### src/rtl/segment_transition_ctrl_pkg.sv
// Shared encodings for segment transition control, reused by the modulation and STM controllers.
package segment_transition_ctrl_pkg;

    localparam logic [7:0]  TRANSITION_MODE_SYNC_IDX  = 8'h00;
    localparam logic [7:0]  TRANSITION_MODE_SYS_TIME  = 8'h01;
    localparam logic [7:0]  TRANSITION_MODE_GPIO      = 8'h02;
    localparam logic [7:0]  TRANSITION_MODE_IMMEDIATE = 8'hFF;

    localparam logic [15:0] REP_INF = 16'hFFFF;

    typedef enum logic [1:0] {
        StPlayInf,
        StPlayFin,
        StStopped,
        StWait
    } trans_state_e;

    function automatic logic mode_is_valid(input logic [7:0] mode);
        return (mode == TRANSITION_MODE_SYNC_IDX) || (mode == TRANSITION_MODE_SYS_TIME) ||
               (mode == TRANSITION_MODE_GPIO)     || (mode == TRANSITION_MODE_IMMEDIATE);
    endfunction

endpackage

### src/rtl/gpio_edge_sync.sv
// Two-flop synchronizer for asynchronous trigger pins with a one-cycle rising-edge pulse.
module gpio_edge_sync #(
    parameter int unsigned Width = 4
) (
    input  logic             i_clk,
    input  logic             i_rst,
    input  logic [Width-1:0] i_async,
    output logic [Width-1:0] o_rise
);

    logic [Width-1:0] r_meta;
    logic [Width-1:0] r_sync;
    logic [Width-1:0] r_prev;

    always_ff @(posedge i_clk) begin
        if (i_rst) begin
            r_meta <= '0;
            r_sync <= '0;
            r_prev <= '0;
        end else begin
            r_meta <= i_async;
            r_sync <= r_meta;
            r_prev <= r_sync;
        end
    end

    assign o_rise = r_sync & ~r_prev;

endmodule

### src/rtl/segment_transition_ctrl.sv
// Selects the active read segment and schedules switches on index wrap, time, GPIO or at once,
// while counting loops of finite segments.
module segment_transition_ctrl
    import segment_transition_ctrl_pkg::*;
#(
    parameter logic [15:0] REP_INF = segment_transition_ctrl_pkg::REP_INF
) (
    input  logic             i_clk,
    input  logic             i_rst,
    input  logic             i_update,
    input  logic             i_req_rd_segment,
    input  logic [7:0]       i_transition_mode,
    input  logic [63:0]      i_transition_value,
    input  logic [1:0][15:0] i_rep,
    input  logic [63:0]      i_sys_time,
    input  logic             i_loop_end,
    input  logic [3:0]       i_gpio_in,
    output logic             o_segment,
    output logic             o_seg_start,
    output logic             o_stop,
    output logic             o_busy
);

    trans_state_e r_state;
    logic         r_segment;
    logic         r_seg_start;
    logic         r_stop;
    logic         r_fin;
    logic [15:0]  r_cnt;
    logic         r_pend_seg;
    logic [7:0]   r_pend_mode;
    logic [63:0]  r_pend_value;

    trans_state_e w_state_nxt;
    logic         w_segment_nxt;
    logic         w_seg_start_nxt;
    logic         w_stop_nxt;
    logic         w_fin_nxt;
    logic [15:0]  w_cnt_nxt;
    logic         w_pend_seg_nxt;
    logic [7:0]   w_pend_mode_nxt;
    logic [63:0]  w_pend_value_nxt;

    logic [3:0]   w_rise;
    logic         w_upd_imm;
    logic         w_upd_wait;
    logic         w_trig_cond;
    logic         w_trigger;
    logic         w_sw_en;
    logic         w_sw_seg;
    logic         w_sw_fin;

    gpio_edge_sync #(
        .Width (4)
    ) u_gpio_edge_sync (
        .i_clk   (i_clk),
        .i_rst   (i_rst),
        .i_async (i_gpio_in),
        .o_rise  (w_rise)
    );

    always_comb begin
        w_upd_imm  = i_update && (i_transition_mode == TRANSITION_MODE_IMMEDIATE);
        w_upd_wait = i_update && mode_is_valid(i_transition_mode) && !w_upd_imm;

        // A stopped segment never produces another LOOP_END, so SYNC_IDX fires on STOP instead.
        unique case (r_pend_mode)
            TRANSITION_MODE_SYNC_IDX: w_trig_cond = i_loop_end || r_stop;
            TRANSITION_MODE_SYS_TIME: w_trig_cond = (i_sys_time >= r_pend_value);
            TRANSITION_MODE_GPIO:     w_trig_cond = w_rise[r_pend_value[1:0]];
            default:                  w_trig_cond = 1'b0;
        endcase

        w_trigger = (r_state == StWait) && !w_upd_imm && !w_upd_wait && w_trig_cond;
        w_sw_en   = w_upd_imm || w_trigger;
        w_sw_seg  = w_upd_imm ? i_req_rd_segment : r_pend_seg;
        w_sw_fin  = (i_rep[w_sw_seg] != REP_INF);
    end

    always_comb begin
        w_state_nxt      = r_state;
        w_segment_nxt    = r_segment;
        w_seg_start_nxt  = 1'b0;
        w_stop_nxt       = r_stop;
        w_fin_nxt        = r_fin;
        w_cnt_nxt        = r_cnt;
        w_pend_seg_nxt   = r_pend_seg;
        w_pend_mode_nxt  = r_pend_mode;
        w_pend_value_nxt = r_pend_value;

        // Loop counting continues in WAIT; only a switch resets it.
        if (r_fin && !r_stop && i_loop_end) begin
            if (r_cnt == i_rep[r_segment]) begin
                w_stop_nxt = 1'b1;
                if (r_state != StWait) begin
                    w_state_nxt = StStopped;
                end
            end else begin
                w_cnt_nxt = r_cnt + 16'd1;
            end
        end

        if (w_sw_en) begin
            w_segment_nxt    = w_sw_seg;
            w_seg_start_nxt  = 1'b1;
            w_stop_nxt       = 1'b0;
            w_cnt_nxt        = '0;
            w_fin_nxt        = w_sw_fin;
            w_state_nxt      = w_sw_fin ? StPlayFin : StPlayInf;
            w_pend_seg_nxt   = 1'b0;
            w_pend_mode_nxt  = '0;
            w_pend_value_nxt = '0;
        end else if (w_upd_wait) begin
            w_state_nxt      = StWait;
            w_pend_seg_nxt   = i_req_rd_segment;
            w_pend_mode_nxt  = i_transition_mode;
            w_pend_value_nxt = i_transition_value;
        end
    end

    always_ff @(posedge i_clk) begin
        if (i_rst) begin
            r_state      <= StPlayInf;
            r_segment    <= 1'b0;
            r_seg_start  <= 1'b0;
            r_stop       <= 1'b0;
            r_fin        <= 1'b0;
            r_cnt        <= '0;
            r_pend_seg   <= 1'b0;
            r_pend_mode  <= '0;
            r_pend_value <= '0;
        end else begin
            r_state      <= w_state_nxt;
            r_segment    <= w_segment_nxt;
            r_seg_start  <= w_seg_start_nxt;
            r_stop       <= w_stop_nxt;
            r_fin        <= w_fin_nxt;
            r_cnt        <= w_cnt_nxt;
            r_pend_seg   <= w_pend_seg_nxt;
            r_pend_mode  <= w_pend_mode_nxt;
            r_pend_value <= w_pend_value_nxt;
        end
    end

    assign o_segment   = r_segment;
    assign o_seg_start = r_seg_start;
    assign o_stop      = r_stop;
    assign o_busy      = (r_state == StWait);

endmodule

### config.mk
export PLATFORM = ihp-sg13g2
export DESIGN_NAME = segment_transition_ctrl
export DESIGN_NICKNAME = d
export VERILOG_FILES = /design/src/rtl/segment_transition_ctrl_pkg.sv /design/src/rtl/gpio_edge_sync.sv /design/src/rtl/segment_transition_ctrl.sv
export SDC_FILE = /design/constraint.sdc
export NUM_CORES = 1
export LEC_CHECK = 0
export BUFFER_PORTS_ARGS = -buffer_cell sg13g2_buf_2
export CAP_MARGIN = 20
export CORE_ASPECT_RATIO = 2
export CORE_MARGIN = 22
export CORE_UTILIZATION = 35
export DETAILED_ROUTE_END_ITERATION = 16
export GPL_TIMING_DRIVEN = 0
export PLACE_DENSITY_LB_ADDON = 0.15
export SLEW_MARGIN = 40
export SYNTH_ARGS = -nofsm -noshare
export SYNTH_HDL_FRONTEND = slang
export SYNTH_HIERARCHICAL = 1
export SYNTH_SLANG_ARGS = --single-unit
export TNS_END_PERCENT = 5
### constraint.sdc
create_clock -name i_clk -period 3.55 [get_ports i_clk]
set_input_delay 0.71 -clock i_clk [delete_from_list [all_inputs] [get_ports i_clk]]
set_output_delay 0.71 -clock i_clk [all_outputs]
set_load 0.05 [all_outputs]
==> Word level (Yosys, flattened, before mapping) <==
Cells that the tools add are included.
Widths: inputs -> output; s select.
{ "totals": {"ramBits": 0, "wordCells": 69, "out_inout_bits": 4, "latch_bits": 0, "regBits": 107, "mem_bits_ro": 0, "n_memories": 0} }
{ "classes": {"bitwise": 3, "shifts": 0, "add_sub_neg": 1, "multipliers": 0, "n_reduce_logical": 25, "div": 0, "n_eq_ne": 9, "mux": 15, "magnitude_cmp": 4} }
{ "ops": {"columns": ["operator", "n"], "rows": [
  ["$ge 64x64->1", 1],
  ["$mux 16", 4],
  ["$add 16x1->16 const B", 1],
  ["$eq 16x16->1", 1],
  ["$eq 8x1->1 const B", 2],
  ["$eq 8x2->1 const B", 2],
  ["$logic_not 8->1", 2],
  ["$ne 16x16->1 const B", 1],
  ["$mux 2", 5],
  ["$reduce_bool 3->1", 3],
  ["$eq 8x8->1 const B", 1],
  ["$logic_and 1x1->1", 8],
  ["$logic_or 1x1->1", 5],
  ["$and 4x4->4", 1],
  ["$lt 1x2->1 const B", 2],
  ["$mux 1", 4],
  ["$not 4->4", 1],
  ["$reduce_and 2->1", 2],
  ["$logic_not 1->1", 3],
  ["$lt 2x3->1 const B", 1],
  ["$pmux 1 s3", 1],
  ["$reduce_and 3->1", 1],
  ["$bmux 1 s2", 1],
  ["$eq 2x2->1 const B", 1],
  ["3 further kinds", 3]
]} }

==> Depth between registers and ports, before layout <==
Gate-level depths: netlist of run 1.
{ "logic_depth": {"word_depth": 12, "mapped_depth": 11, "depth_no_buf": 9} }

==> Hierarchy <==
The synthesis of run 1 kept the hierarchy.
{ "by_module_without_submodules": {"columns": ["module", "area_each_um2", "seq_area_each_um2", "instances", "cells_each"], "rows": [
  ["segment_transition_ctrl", 11744.4, 4653.9, 1, 741],
  ["gpio_edge_sync", 821.9, 587.9, 1, 30]
]} }

==> Least setup slack after synthesis of run 1 <==
Ideal clock, no wire load.
{ "synth_path": {"path_kind": "input to register", "start": "input port i_sys_time[43]", "end": "register r_pend_mode[3]", "cell_stages": 11, "arrival_time_ns": 2.001, "t_required_ns": 3.423, "setup_time_ns": 0.127, "slack_ns": 1.422, "n_path_buf": 2, "cell_sequence": "xor2_1 nor4_2 nand4_1 nor4_1 nor3_1 or4_1 a221oi_1 or3_2 buf_16 buf_16 nor3_2"} }
{ "synth_between": {"elab_chain_len": 5} }
{ "synth_rtl": {"columns": ["element", "line", "text"], "rows": [
  ["from (decl)", "segment_transition_ctrl.sv:15", "input logic [63:0] i_sys_time,"],
  ["$ge 64x64->1", "segment_transition_ctrl.sv:69", "TRANSITION_MODE_SYS_TIME: w_trig_cond = (i_sys_time >= r_pend_value);"],
  ["$pmux 1 s3", "segment_transition_ctrl.sv:67", "unique case (r_pend_mode)"],
  ["$logic_and 1x1->1", "segment_transition_ctrl.sv:74", "w_trigger = (r_state == StWait) && !w_upd_imm && !w_upd_wait && w_trig_cond;"],
  ["$logic_or 1x1->1", "segment_transition_ctrl.sv:75", "w_sw_en = w_upd_imm || w_trigger;"],
  ["$reduce_or 2->1 (no line)", null, null],
  ["to (signal assigned)", "segment_transition_ctrl.sv:140", "r_pend_mode <= w_pend_mode_nxt;"],
  ["to (decl)", "segment_transition_ctrl.sv:31", "logic [7:0] r_pend_mode;"]
]} }
No other way between the ends.
A chain may end at the register's enable or synchronous reset.

==> Worst setup path in the final report of run 1 <==
{ "layout_path": {"start": "input port i_sys_time[63]", "end": "register r_pend_value[54]"} }
{ "layout_between": {"elab_chain_len": 5} }
{ "layout_rtl": {"columns": ["element", "line", "text"], "rows": [
  ["$ge 64x64->1", "segment_transition_ctrl.sv:69", null],
  ["$pmux 1 s3", "segment_transition_ctrl.sv:67", null],
  ["$logic_and 1x1->1", "segment_transition_ctrl.sv:74", null],
  ["$logic_or 1x1->1", "segment_transition_ctrl.sv:75", null],
  ["$reduce_or 2->1 (no line)", null, null],
  ["to (signal assigned)", "segment_transition_ctrl.sv:141", "r_pend_value <= w_pend_value_nxt;"],
  ["to (decl)", "segment_transition_ctrl.sv:32", "logic [63:0] r_pend_value;"]
]} }
No other way between the ends.

==> metrics list, run 1 <==
- Remaining routing DRC violations: 0
- The pre-antenna-repair detailed-routing pass consisted of 4 iterations.
- Clock skew after layout: 0.008649 ns
* Simple-gate share of the synthesized area: 28.23%
* HPWL Detailed: 24720 um
- Commonest non-fill, non-tap cells in the layout: sg13g2_buf_2 (181), sg13g2_nand2_1 (149), sg13g2_dfrbpq_1 (107), sg13g2_tiehi (107), sg13g2_a21oi_2 (67)
- Period minus WS final: 3.182 ns
* Upper clock frequency limit: 0.3143 GHz
- Overall via count from detail_route: 5860
- Overflow left after global routing: 0
- After Yosys synthesis, XOR and XNOR cells account for 6.122% of the synthesized area.
- Number of cells traversed by the worst hold path: 1
* Post-CTS setup-driven buffer insertion count: 0
* Worst slew margin: 85.75%
* Number of max-slew violations in the final report: 0
- For the pin with the worst max-slew slack, the measured transition is 0.3573 ns.
- Width of the die: 178.0 um
* Global-route wire length before repair: 42940 um
- In this run the deepest clock path goes through 2 buffers.
* Placement Rows: 70
- Number of top-level pins: 181
- Cell internal power was estimated by the tool at 2433 uW.
- Failing checks: fanout limit
- Dividing the synthesized area by the synthesized cell count gives 16.30 sq um.
- In the routed layout, each cell is associated on average with a via count of 5.303.
* Overall die area: 55530 sq um
- For this design the static power due to leakage is 1.283 uW.
- Counting flops and latches in the post-synthesis netlist gives 107.
- The post-route netlist has 29.23% of its cells at a drive strength greater than 1.
- Maximum number of pins on one net before global-route repair: 17
- Root cell of the clock tree: sg13g2_buf_8
* Sink Count: 107
- In this run the number of H-tree levels came out at 4.
* Starting utilization of the core area: 35.59%
- Sequential fraction of design power: 56.6%
* Layout area overhead: 26.81%
- Pins over their fanout limit: 1
* Final antenna diode count: 0
- Switch Pwr: 466.5 uW
- Net switching is 16.08% of the power.
- Kind of start point of the critical path: input port
* Worst Path Class, Setup: input port to flip-flop
* Post-layout net count: 1279
- Outcome: complete, but fails checks
* Number of instances in the synthesized netlist: 771
- Clock network fraction of design power: 36.2%
* Die Height: 312.0 um
- Placement-stage worst setup slack: -0.2860 ns
- Combinational family with the most area after synthesis: simple AND/OR/NAND/NOR gates
- The number of global-route vias before repair came to 6119.
- Counting the buffers created by CTS gives 17.
- The Yosys step of the flow raised 4 warnings.
- Max-cap violations in this run came to 0.
- Cell area after technology mapping: 12570 sq um
- Data arrives at the worst endpoint at 3.35 ns.
* Clock tree from TritonCTS: done
- Number of DRC markers in iteration 0: 235
- Pwr per Cell Area: 182.0 nW/um^2
* Number of tap cells inserted: 0
* Final Hold Vio Count: 0
- Setup repair after global routing left no endpoint under its margin.
- Path class of the lowest-slack min-delay path: flip-flop to flip-flop
- Setup violations remaining at the end of the flow were counted as 0.
- The filler cells instantiated in the layout total 2226.
- After layout, the worst path uses 89.63% of the clock period.
- Setup crit end kind: flip-flop
* Number of distinct library cells after synthesis: 38
- Global placer's final weighted congestion: 0.5555
* Total track usage: 7.118%
- The count of nets left with antenna violations once routing finished came out at 0.
- Along the worst path, the maximum fanout reaches 8.
* Number of hold buffers added after CTS: 0
- Most common cell after layout, fill and taps aside: sg13g2_buf_2
- After clock tree synthesis, the clock-pin slew on the worst setup and hold paths is 0.03 ns.
- R2r worst-path depth: 13
- Portion of the post-synthesis area used by sequential elements: 41.71%
- Clock Latency Late Sink: 0.30 ns
- Wire per inst: 26.24 um
- The synthesized netlist devotes 12.96% of its cell area to compound gates.
- The count of buffers added on input and output ports is 180.
- Across the VDD grid, the largest voltage drop is 2.340 mV.
* Count of placed standard cells in the final layout, fillers left out: 1105
* Initial antenna violation count: 0
- Worst Setup Slack, final: 0.3682 ns
* Core footprint: 35310 sq um
* Mux share of post-synthesis cell area: 3.191%
* Total length of routed wires: 29000 um
- After detailed placement, the design holds a cell count of 1083.
* Combinational share of power: 7.2%
- Critical Path RT: 3.72 ns
## Yosys cell counts
master           count  share of area, %
sg13g2_a21o_1        3              0.30
sg13g2_or3_2         1              0.12
sg13g2_nand3b_1      1              0.10
sg13g2_nor3_2        6              0.78
sg13g2_and3_1        2              0.20
sg13g2_nand4_1      27               2.3
sg13g2_nand2b_1     46               3.3
sg13g2_nor2_2       16               1.4
sg13g2_nor4_2        6               1.0
sg13g2_nor4_1       13               1.1
sg13g2_and4_2        1              0.13
sg13g2_tiehi         2              0.12
sg13g2_a22oi_1       6              0.52
sg13g2_inv_1        40               1.7
sg13g2_and4_1        4              0.46
sg13g2_xnor2_1      36               4.2
sg13g2_o21ai_1      27               1.9
sg13g2_a221oi_1     15               1.7
sg13g2_buf_1        16              0.92
sg13g2_dfrbpq_1    107                42
sg13g2_a21oi_2      67               7.7
sg13g2_nand2_1     149               8.6
sg13g2_or4_2         1              0.13
sg13g2_xor2_1       17               2.0
sg13g2_or2_1         5              0.36
sg13g2_buf_16       12               4.3
sg13g2_mux4_1        1              0.30
sg13g2_buf_8         3              0.56
sg13g2_a21oi_1      10              0.72
sg13g2_nor3_1       12              0.87
sg13g2_buf_4         1              0.12
sg13g2_nor2_1       15              0.87
sg13g2_nor2b_1      57               4.1
sg13g2_nor2b_2      11               1.1
sg13g2_mux2_1       20               2.9
sg13g2_or4_1         2              0.23
sg13g2_nand3_1       8              0.58
sg13g2_and2_1        5              0.36
## per-layer routing
metal   track usage [%]  wire length [um]
Metal5                0                 0
Metal3            10.47             12090
Metal2            18.87             16540
Metal4                0               366
## power by group through the flow
stage	clock network (uW)	logic, uW	registers [uW]
after global routing	1120	229	1640
after CTS	1080	212	1640
after global placement	0	203	1660
after detailed placement	0	211	1660
after floorplan	0	109	1660
final	1050	209	1640
## what timing repair did
action / CTS / global route
resized for setup: 0 / 1
endpoints found under the hold margin: 0 / 0
endpoints found under the setup margin: 0 / 64
## state kept, by name (all words and copies together) (netlist names)
signal,count
r_pend_value,64
u_gpio_edge_sync/r_meta,4
r_cnt,16
o_segment,1
u_gpio_edge_sync/r_prev,4
r_pend_mode,8
o_stop,1
u_gpio_edge_sync/r_sync,4
o_seg_start,1
r_fin,1
r_state,2
r_pend_seg,1
## through the flow
step / cell area [sq um] / hold WS (ns) / total power (uW) / util, % / TNS (ns)
2_1_floorplan: 13330 / 0.2432 / 1766 / - / 0
3_3_place_gp: 14960 / 0.2535 / 1861 / 42.37 / 0
3_5_place_dp: 15160 / 0.2510 / 1868 / 42.93 / -17.06
4_1_cts: 15930 / 0.2641 / 2934 / 45.13 / 0
5_1_grt: 15940 / 0.2761 / 2994 / 45.13 / 0
6_report: 15940 / 0.2595 / 2901 / 45.13 / 0
## critical path, stage by stage
cell,delay (ns)
sg13g2_buf_2,0.07
sg13g2_xor2_1,0.12
sg13g2_nor4_2,0.20
sg13g2_nand4_1,0.32
sg13g2_a21oi_1,0.21
sg13g2_a221oi_1,0.22
sg13g2_and4_1,0.19
sg13g2_a221oi_1,0.27
sg13g2_or3_2,0.18
sg13g2_buf_16,0.08
sg13g2_buf_2,0.30
sg13g2_buf_16,0.16
sg13g2_buf_1,0.24
sg13g2_a21oi_2,0.06
## final timing paths
check | start | to | slack [ns]
worst max-delay path | i_sys_time[63] | r_pend_value[54] | 0.37
worst min-delay path | u_gpio_edge_sync/r_meta[3] | u_gpio_edge_sync/r_sync[3] | 0.26
worst max register to register | r_pend_value[63] | r_pend_value[54] | 0.63
worst min register to register | u_gpio_edge_sync/r_meta[3] | u_gpio_edge_sync/r_sync[3] | 0.26
## final cells by class
type                            count  area (sq um)  share of cell area, %
Multi-Input combinational cell    590          6347                  39.83
Sequential cell                   107          5242                  32.89
Timing Repair Buffer              207          1831                  11.49
Tie cell                          107         776.6                  4.873
Clock buffer                       17         749.3                  4.702
Buffer                             32         745.7                  4.679
Inverter                           40         217.7                  1.366
Clock inverter                      5         27.22                 0.1708
## logic make-up (layout without fill, tap and decap cells)
kind of cell,after synthesis,after routing
XOR/XNOR,53,53
multiplexers,21,21
other,2,107
buffers and inverters,72,301
AND/OR/NAND/NOR,388,388
flip-flops,107,107
AO/OA/AOI/OAI,128,128
Note: power is estimated with default switching activity, not from simulation.
==> run 2, diff against run 1 <==
ABC_AREA = 1   (was not set)
==> metrics list, run 2 <==
- Outcome: complete, but fails checks
- Failing checks: fanout limit
* Period minus WS final: 3.118 ns (-0.06342 ns)
- The number of buffers on the longest clock path is 2 (unchanged).
- The sum of internal, switching and leakage power was 2860 uW (-1.4%).
- Most frequently used cell type in the post-synthesis netlist: sg13g2_nand2_1
- The count of max-cap constraint violations was 0 (unchanged).
- The half-perimeter wire length after detailed placement is 23750 um (-3.9%).
- Reg with most FFs: r_pend_value
- Remaining routing DRC violations: 0 (unchanged)
- The number of flip-flops in the largest register was 64 (unchanged).
* Total area of multi-input combinational cells: 5282 sq um (-17%)
* Most area-consuming cells after synthesis: sg13g2_dfrbpq_1 (45%), sg13g2_nand2_1 (12%), sg13g2_a21oi_1 (7.1%)
- The post-cts hold buffer count was 0 (unchanged).
- The total area of sequential cells is 5242 sq um (unchanged).
* Maximum number of pins on one net before global-route repair: 17 (unchanged)
- The number of tap cells added at floorplan is 0 (unchanged).
- Clock Latency Late Sink: 0.30 ns (about the same)
- Maximum resistive drop on vdd: 6.044 mV (+160%)
- Clock skew after layout: 0.006355 ns (-0.002294 ns)
- The upper clock frequency limit came to 0.3207 GHz (+2.0%).
- The die area came to 52560 sq um (-5.3%).
* Number of failing setup endpoints in the final timing report: 0 (unchanged)
* Clock H-tree levels: 4 (unchanged)
- # resized after CTS: 0 (unchanged)
- Global placer's final weighted congestion: 0.5578 (+0.41%)
* Setup Total Neg Slack: 0 ns (unchanged)
* Slowest-stage cell, CP: sg13g2_buf_1
* Top fanout value on the critical path: 8 (unchanged)
- The count of unique library cells instantiated by Yosys is 28 (-26%).
- Static leakage power: 1.177 uW (-8.3%)
* Sink Count: 107 (unchanged)
- Leading register cell type out of synthesis: sg13g2_dfrbpq_1
- Routed length on Metal4: 522 um (+43%)
* Most common cell after layout, fill and taps aside: sg13g2_nand2_1
* Worst-path clk slew: 0.03 ns (about the same)
* Layout area overhead: 28.81%
* Buffers on Ports: 180 (unchanged)
- Number of top-level pins: 181 (unchanged)
- Xor and xnor area share after synthesis: 3.463% (-2.7 points)
- The cell area reported after detailed placement came to 14340 sq um (-5.4%).
- The fraction of synthesized cell area taken by the top area cell type came to 44.66% (+3.0 points).
- Overall via count from detail_route: 6012 (+2.6%)
- The number of max-fanout violations in the final report is 1 (unchanged).
* Worst slew margin: 84.01% (-1.7 points)
* WL Metal3: 11180 um (-7.5%)
* Commonest non-fill, non-tap cells in the layout: sg13g2_nand2_1 (202), sg13g2_buf_2 (181), sg13g2_inv_1 (135)
* Synth warnings: 4 (unchanged)
* Number of max-slew violations in the final report: 0 (unchanged)
* Post-synthesis compound-gate area fraction: 13.12% (+0.15 points)
- Peak per-stage delay on the critical path: 0.33 ns (about the same)
- The power per unit of standard cell area is 189.1 nW/um^2 (+3.9%).
- The fraction of final layout cells sized beyond drive strength 1 was 19.63% (-9.6 points).
- The share of cell area taken by muxes after synthesis came to 0% (-3.2 points).
- Largest registers: r_pend_value (64), r_cnt (16), r_pend_mode (8)
- Placement Rows: 68 (-2.9%)
* Simple-gate share of the synthesized area: 28.42% (+0.19 points)
* Metal2 layer wirelength in the final routing: 16170 um (-2.3%)
* Post-CTS setup-driven buffer insertion count: 0 (unchanged)
- Starting utilization of the core area: 35.37% (-0.23 points)
* Vias in the first global route: 6246 (+2.1%)
* Wire per inst: 23.19 um (-12%)
* Overflow left after global routing: 0 (unchanged)
- The arrival time at the worst endpoint came to 3.29 ns (-0.06 ns).
- The worst hold margin is 0.2543 ns (-0.005184 ns).
* Die Height: 303.0 um (-2.9%)
* Final critical-path share of the clock period: 87.84% (-1.8 points)
- Most Frequent Cell on Critical Path: sg13g2_nand2_1
- Residual antenna-violating net count after detailed routing: 0 (unchanged)
- Path class of the lowest-slack min-delay path: flip-flop to flip-flop
- The post-synthesis register bit count came to 107 (unchanged).
- Setup repair after global routing missed its margin: no
* Global-route wire length before repair: 42340 um (-1.4%)
- Initial antenna violation count: 0 (unchanged)
- The worst setup path is captured at a flip-flop.
- Post-Synthesis Mean Instance Area: 13.55 sq um (-17%)
* Final Hold Vio Count: 0 (unchanged)
- Combinational family with the most area after synthesis: simple AND/OR/NAND/NOR gates
- The net count reported at finish came to 1376 (+7.6%).
- The critical path in this run is classified as input port to flip-flop.
* Critical Path RT: 3.72 ns (about the same)
* Clock tree from TritonCTS: done
- Worst Max-Slew Pin Slew: 0.4009 ns (+0.04366 ns)
* Kind of start point of the critical path: input port
- First-pass DRT Iterations: 4 (unchanged)
- The antenna diode instance count was 0 (unchanged).
* Core footprint: 33190 sq um (-6.0%)
* Total length of routed wires: 27870 um (-3.9%)
- The finished layout cell area was 15120 sq um (-5.1%).
* CP Cell Sequence: buf_2 > nor2b_1 > nor4_2 > nand3_1 > nor3_1 > nand3_1 > nor3_1 > nand2_1 > nand2_1 > nand2_1 > nand2_1 > nand2_1 > nand2_1 > nand2_1 > nand2_1 > nand2_2 > nand3_1 > buf_1 > buf_8 > buf_1 > buf_8 > buf_1 > a21oi_1
* Width of the die: 173.5 um (-2.5%)
- Fill count: 2147 (-3.5%)
- Dominant cell type by area after synthesis: sg13g2_dfrbpq_1
- Ranked by instance count, the synthesized netlist is headed by sg13g2_nand2_1 (202), sg13g2_inv_1 (130), sg13g2_dfrbpq_1 (107), sg13g2_a21oi_1 (92), sg13g2_nor2_1 (56).
* Root cell of the clock tree: sg13g2_buf_8
- The highest layer touched by signal routing is Metal4.
- Number of instances in the synthesized netlist: 866 (+12%)
- The sequential element share of the synthesized area came to 44.66% (+3.0 points).
- Inserted Clock Buffers: 17 (unchanged)
- Total track usage: 7.302% (+0.18 points)
- The iteration-0 DRC count of the detailed router was 231 (-1.7%).
- Per-cell via count in the routed design: 5.002 (-5.7%)
- Cell area after technology mapping: 11740 sq um (-6.6%)
-- run 2: changes by cell type in the layout (fill, tap and decap cells not counted), moves of 41 or more --
cell / previous run / this run
sg13g2_nand2_1: 149 / 202
sg13g2_inv_1: 45 / 135
sg13g2_a21oi_1: 10 / 92
sg13g2_nor2_1: 15 / 56
sg13g2_a21oi_2: 67 / 0
sg13g2_nor2b_1: 57 / 13
-- run 2: final cells by class --
class	instances	share of cell area [%]
Timing Repair Buffer	209	12.19
Tie cell	107	5.136
Inverter	130	4.680
Multi-Input combinational cell	594	34.93
Sequential cell	107	34.67
Buffer	33	3.252
Clock buffer	17	4.956
Clock inverter	5	0.1800
-- run 2: metrics by stage --
step,worst slack [ns],utilization (%),instances
2_1_floorplan,1.349,-,971
3_3_place_gp,0.6566,42.58,1151
3_5_place_dp,0.03526,43.22,1180
4_1_cts,0.3539,45.56,1202
5_1_grt,0.1115,45.56,1202
6_report,0.4317,45.56,1202
-- run 2: where the power goes --
group / switching [uW] / internal (uW)
combinational: 86.9 / 89.8
sequential: 1.76 / 1640
clock: 361 / 679
total: 450 / 2410
-- run 2: kinds of logic (layout without fill, tap and decap cells) --
family,after synthesis,count (layout)
AOI/OAI and AO/OA,162,162
and+or+nand+nor,404,404
DFF,107,107
buffers and inverters,163,394
xor gates and xnor gates,28,28
other,2,107
-- run 2: path summary, 6_finish.rpt --
check	endpoint	cells past startpoint	slack (ns)	start
hold reg to reg	u_gpio_edge_sync/r_sync[3]	2	0.25	u_gpio_edge_sync/r_meta[3]
hold / removal	u_gpio_edge_sync/r_sync[3]	2	0.25	u_gpio_edge_sync/r_meta[3]
setup / recovery	r_cnt[15]	23	0.43	i_sys_time[31]
setup reg to reg	r_cnt[15]	22	0.72	r_pend_value[30]
-- run 2: routing by layer --
metal / track usage (%) / up-vias
Metal1: - / 3428
Metal4: 0.07684 / 0
Metal3: 10.40 / 73
Metal5: 0 / -
Metal2: 19.86 / 2511
-- run 2: worst max-delay path: cells and delay by family --
kind                   cells  cell delay, ns
and+or+nand+nor           16            1.59
buffers and inverters      6            0.92
AOI/OAI and AO/OA          1            0.07
==> run 3, diff against run 2 <==
CORE_UTILIZATION = 30   (was 35)
==> metrics list, run 3 (synthesized netlist as in run 2, its figures left out) <==
- Worst R2R Setup Slack: 0.65 ns (-0.07 ns)
- First-pass DRT Iterations: 4 (unchanged)
- Final antenna diode count: 0 (unchanged)
* Placement-stage worst setup slack: -0.1030 ns (-0.1382 ns)
- Most Frequent Cell on Critical Path: sg13g2_nand2_1
* WP data arrival: 3.37 ns (+0.08 ns)
- The upper clock frequency limit came to 0.3129 GHz (-2.4%).
* Inserted Clock Buffers: 17 (unchanged)
- The number of buffers on the longest clock path is 2 (unchanged).
* Die Height: 323.7 um (+6.8%)
* Core footprint: 38540 sq um (+16%)
* R2r worst-path depth: 23 (+4.5%)
* Worst slew margin: 83.49% (-0.52 points)
- Most common cell after layout, fill and taps aside: sg13g2_nand2_1
* Worst Setup Slack, final: 0.3546 ns (-0.07710 ns)
- The worst hold path belongs to the class flip-flop to flip-flop.
- The DRC violations left was 0 (unchanged).
* Placement Rows: 73 (+7.4%)
* Reg-to-reg critical path startpoint: r_pend_value[29]
- The final period demand of the worst path is 3.195 ns (+0.07710 ns).
- Commonest non-fill, non-tap cells in the layout: sg13g2_nand2_1 (202), sg13g2_buf_2 (181), sg13g2_inv_1 (135)
- Failing checks: fanout limit
* Kind of start point of the critical path: input port
- FF-to-FF End: r_cnt[12]
- Slowest-stage cell, CP: sg13g2_buf_1
* Worst-path clk slew: 0.03 ns (about the same)
- The maximum net fanout on the critical path is 8 (unchanged).
- Outcome: complete, but fails checks
* Setup crit end kind: flip-flop
- The leakage power of the design was 1.505 uW (+28%).
- Wire per inst: 24.14 um (+4.1%)
* Reg with most FFs: r_pend_value
* Clock tree from TritonCTS: done
- Buffers on Ports: 180 (unchanged)
- Worst Max-Slew Pin Slew: 0.4140 ns (+0.01305 ns)
- Pins over their fanout limit: 1 (unchanged)
* Sink Count: 107 (unchanged)
- Width of the die: 183.9 um (+6.0%)
* Total length of routed wires: 29010 um (+4.1%)
* Standard cell area after detailed placement: 14340 sq um (unchanged)
* Global placer's final weighted congestion: 0.5450 (-2.3%)
- Per-cell via count in the routed design: 5.039 (+0.75%)
- Number of failing setup endpoints in the final timing report: 0 (unchanged)
- The worst path required time is 3.72 ns (about the same).
- The count of boundary I/O pins came to 181 (unchanged).
- The number of global-route vias before repair came to 6278 (+0.51%).
- Final design instance area without fill: 15120 sq um (unchanged)
- Maximum number of pins on one net before global-route repair: 17 (unchanged)
* Global-route wire length before repair: 42930 um (+1.4%)
- The fraction of final layout cells sized beyond drive strength 1 was 19.63% (unchanged).
- The half-perimeter wire length after detailed placement was 24800 um (+4.4%).
- The critical path is of the input port to flip-flop type.
- The critical path ends at r_cnt[12].
- The share of the cycle needed by the critical path after routing is 90.01% (+2.2 points).
- The die area came to 59520 sq um (+13%).
- Instance count on the critical path: 23 (unchanged)
- Setup repair after global routing left no endpoint under its margin.
- The hold violation total from the final report came to 0 (unchanged).
- Number of max-slew violations in the final report: 0 (unchanged)
* Clock Latency Late Sink: 0.30 ns (about the same)
* Root cell of the clock tree: sg13g2_buf_8
- Number of hold buffers added after CTS: 0 (unchanged)
- Post-layout total power: 2866 uW (+0.22%)
- The total number of vias is 6057 (+0.75%).
- Final core utilization: 39.23% (-6.3 points)
- The iteration-0 DRC count of the detailed router was 246 (+6.5%).
- Number of flip-flops under the largest register name: 64 (unchanged)
- The number of buffers inserted to repair setup after CTS came to 0 (unchanged).
* Number of tap cells inserted: 0 (unchanged)
* Pwr per Cell Area: 189.6 nW/um^2 (+0.22%)
* Residual antenna-violating net count after detailed routing: 0 (unchanged)
- Largest registers: r_pend_value (64), r_cnt (16), r_pend_mode (8)
- Overflow left after global routing: 0 (unchanged)
- The initial antenna violation count came to 0 (unchanged).
- Layout area overhead: 28.81% (unchanged)
- Post-layout net count: 1376 (unchanged)
- Gate family responsible for the most delay along the worst path: simple AND/OR/NAND/NOR gates
- The count of max-cap constraint violations came to 0 (unchanged).
- Number of buffer and inverter stages on the critical path: 6 (unchanged)
- The count of H-tree levels built during CTS came to 4 (unchanged).
* Setup Total Neg Slack: 0 ns (unchanged)
- Peak per-stage delay on the critical path: 0.34 ns (about the same)
- Total track usage: 6.649% (-0.65 points)
- The critical path starts at i_sys_time[31].
* Clock skew after layout: 0.005490 ns (-0.0008646 ns)
- Maximum resistive drop on vdd: 2.136 mV (-65%)
- # resized after CTS: 0 (unchanged)
- CP Cell Sequence: buf_2 > nor2b_1 > nor4_2 > nand3_1 > nor3_1 > nand3_1 > nor3_1 > nand2_1 > nand2_1 > nand2_1 > nand2_1 > nand2_1 > nand2_1 > nand2_1 > nand2_1 > nand2_2 > nand3_1 > buf_1 > buf_8 > buf_1 > buf_8 > buf_1 > a21oi_1
- Starting utilization of the core area: 30.45% (-4.9 points)
run 3: cell counts in the layout (fill, tap and decap cells not counted):
No cell type changed its count.
run 3: routing by layer:
layer   global-route usage (%)  vias to the layer above  wire [um]
Metal5                       0                        -         11
Metal4                  0.2279                        4        762
Metal3                   9.395                       82      11800
Metal2                   18.02                     2537      16430
Metal1                       -                     3434          -
run 3: worst min path at each step:
| stage | startpoint | cells past startpoint | end |
|---|---|---|---|
| finish | u_gpio_edge_sync/r_meta[2] | 2 | u_gpio_edge_sync/r_sync[2] |
| CTS | u_gpio_edge_sync/r_meta[2] | 2 | u_gpio_edge_sync/r_sync[2] |
| global route | u_gpio_edge_sync/r_meta[2] | 2 | u_gpio_edge_sync/r_sync[2] |
| detailed placement | u_gpio_edge_sync/r_meta[0] | 2 | u_gpio_edge_sync/r_sync[0] |
| global placement | u_gpio_edge_sync/r_meta[3] | 2 | u_gpio_edge_sync/r_sync[3] |
| floorplan | u_gpio_edge_sync/r_meta[3] | 2 | u_gpio_edge_sync/r_sync[3] |
run 3: final cells by class:
cell class / instances / area (sq um)
sequential: 107 / 5242
timing repair buffer: 209 / 1843
buffer: 33 / 491.7
tie: 107 / 776.6
inverter: 130 / 707.6
fill: 2580 / 23420
multi-input combinational: 594 / 5282
clock buffer: 17 / 749.3
clock inverter: 5 / 27.22
run 3: power breakdown:
group | switching (uW) | internal [uW]
Sequential | 1.67 | 1640
Combinational | 89.0 | 89.8
Clock | 365 | 679
Total | 456 | 2410
run 3: worst register-to-register path, delay by kind of cell (launching register included):
kind	cells	stage delay [ns]
AO/OA/AOI/OAI	1	0.07
buffers and inverters	6	0.97
flip-flops	1	0.18
AND/OR/NAND/NOR	16	1.56
run 3: per-stage QoR:
step           hold slack [ns]  std cells
3_5_place_dp            0.2465       1180
6_report                0.2557       1202
2_1_floorplan           0.2359        971
5_1_grt                 0.2685       1202
3_3_place_gp            0.2414       1151
4_1_cts                 0.2580       1202
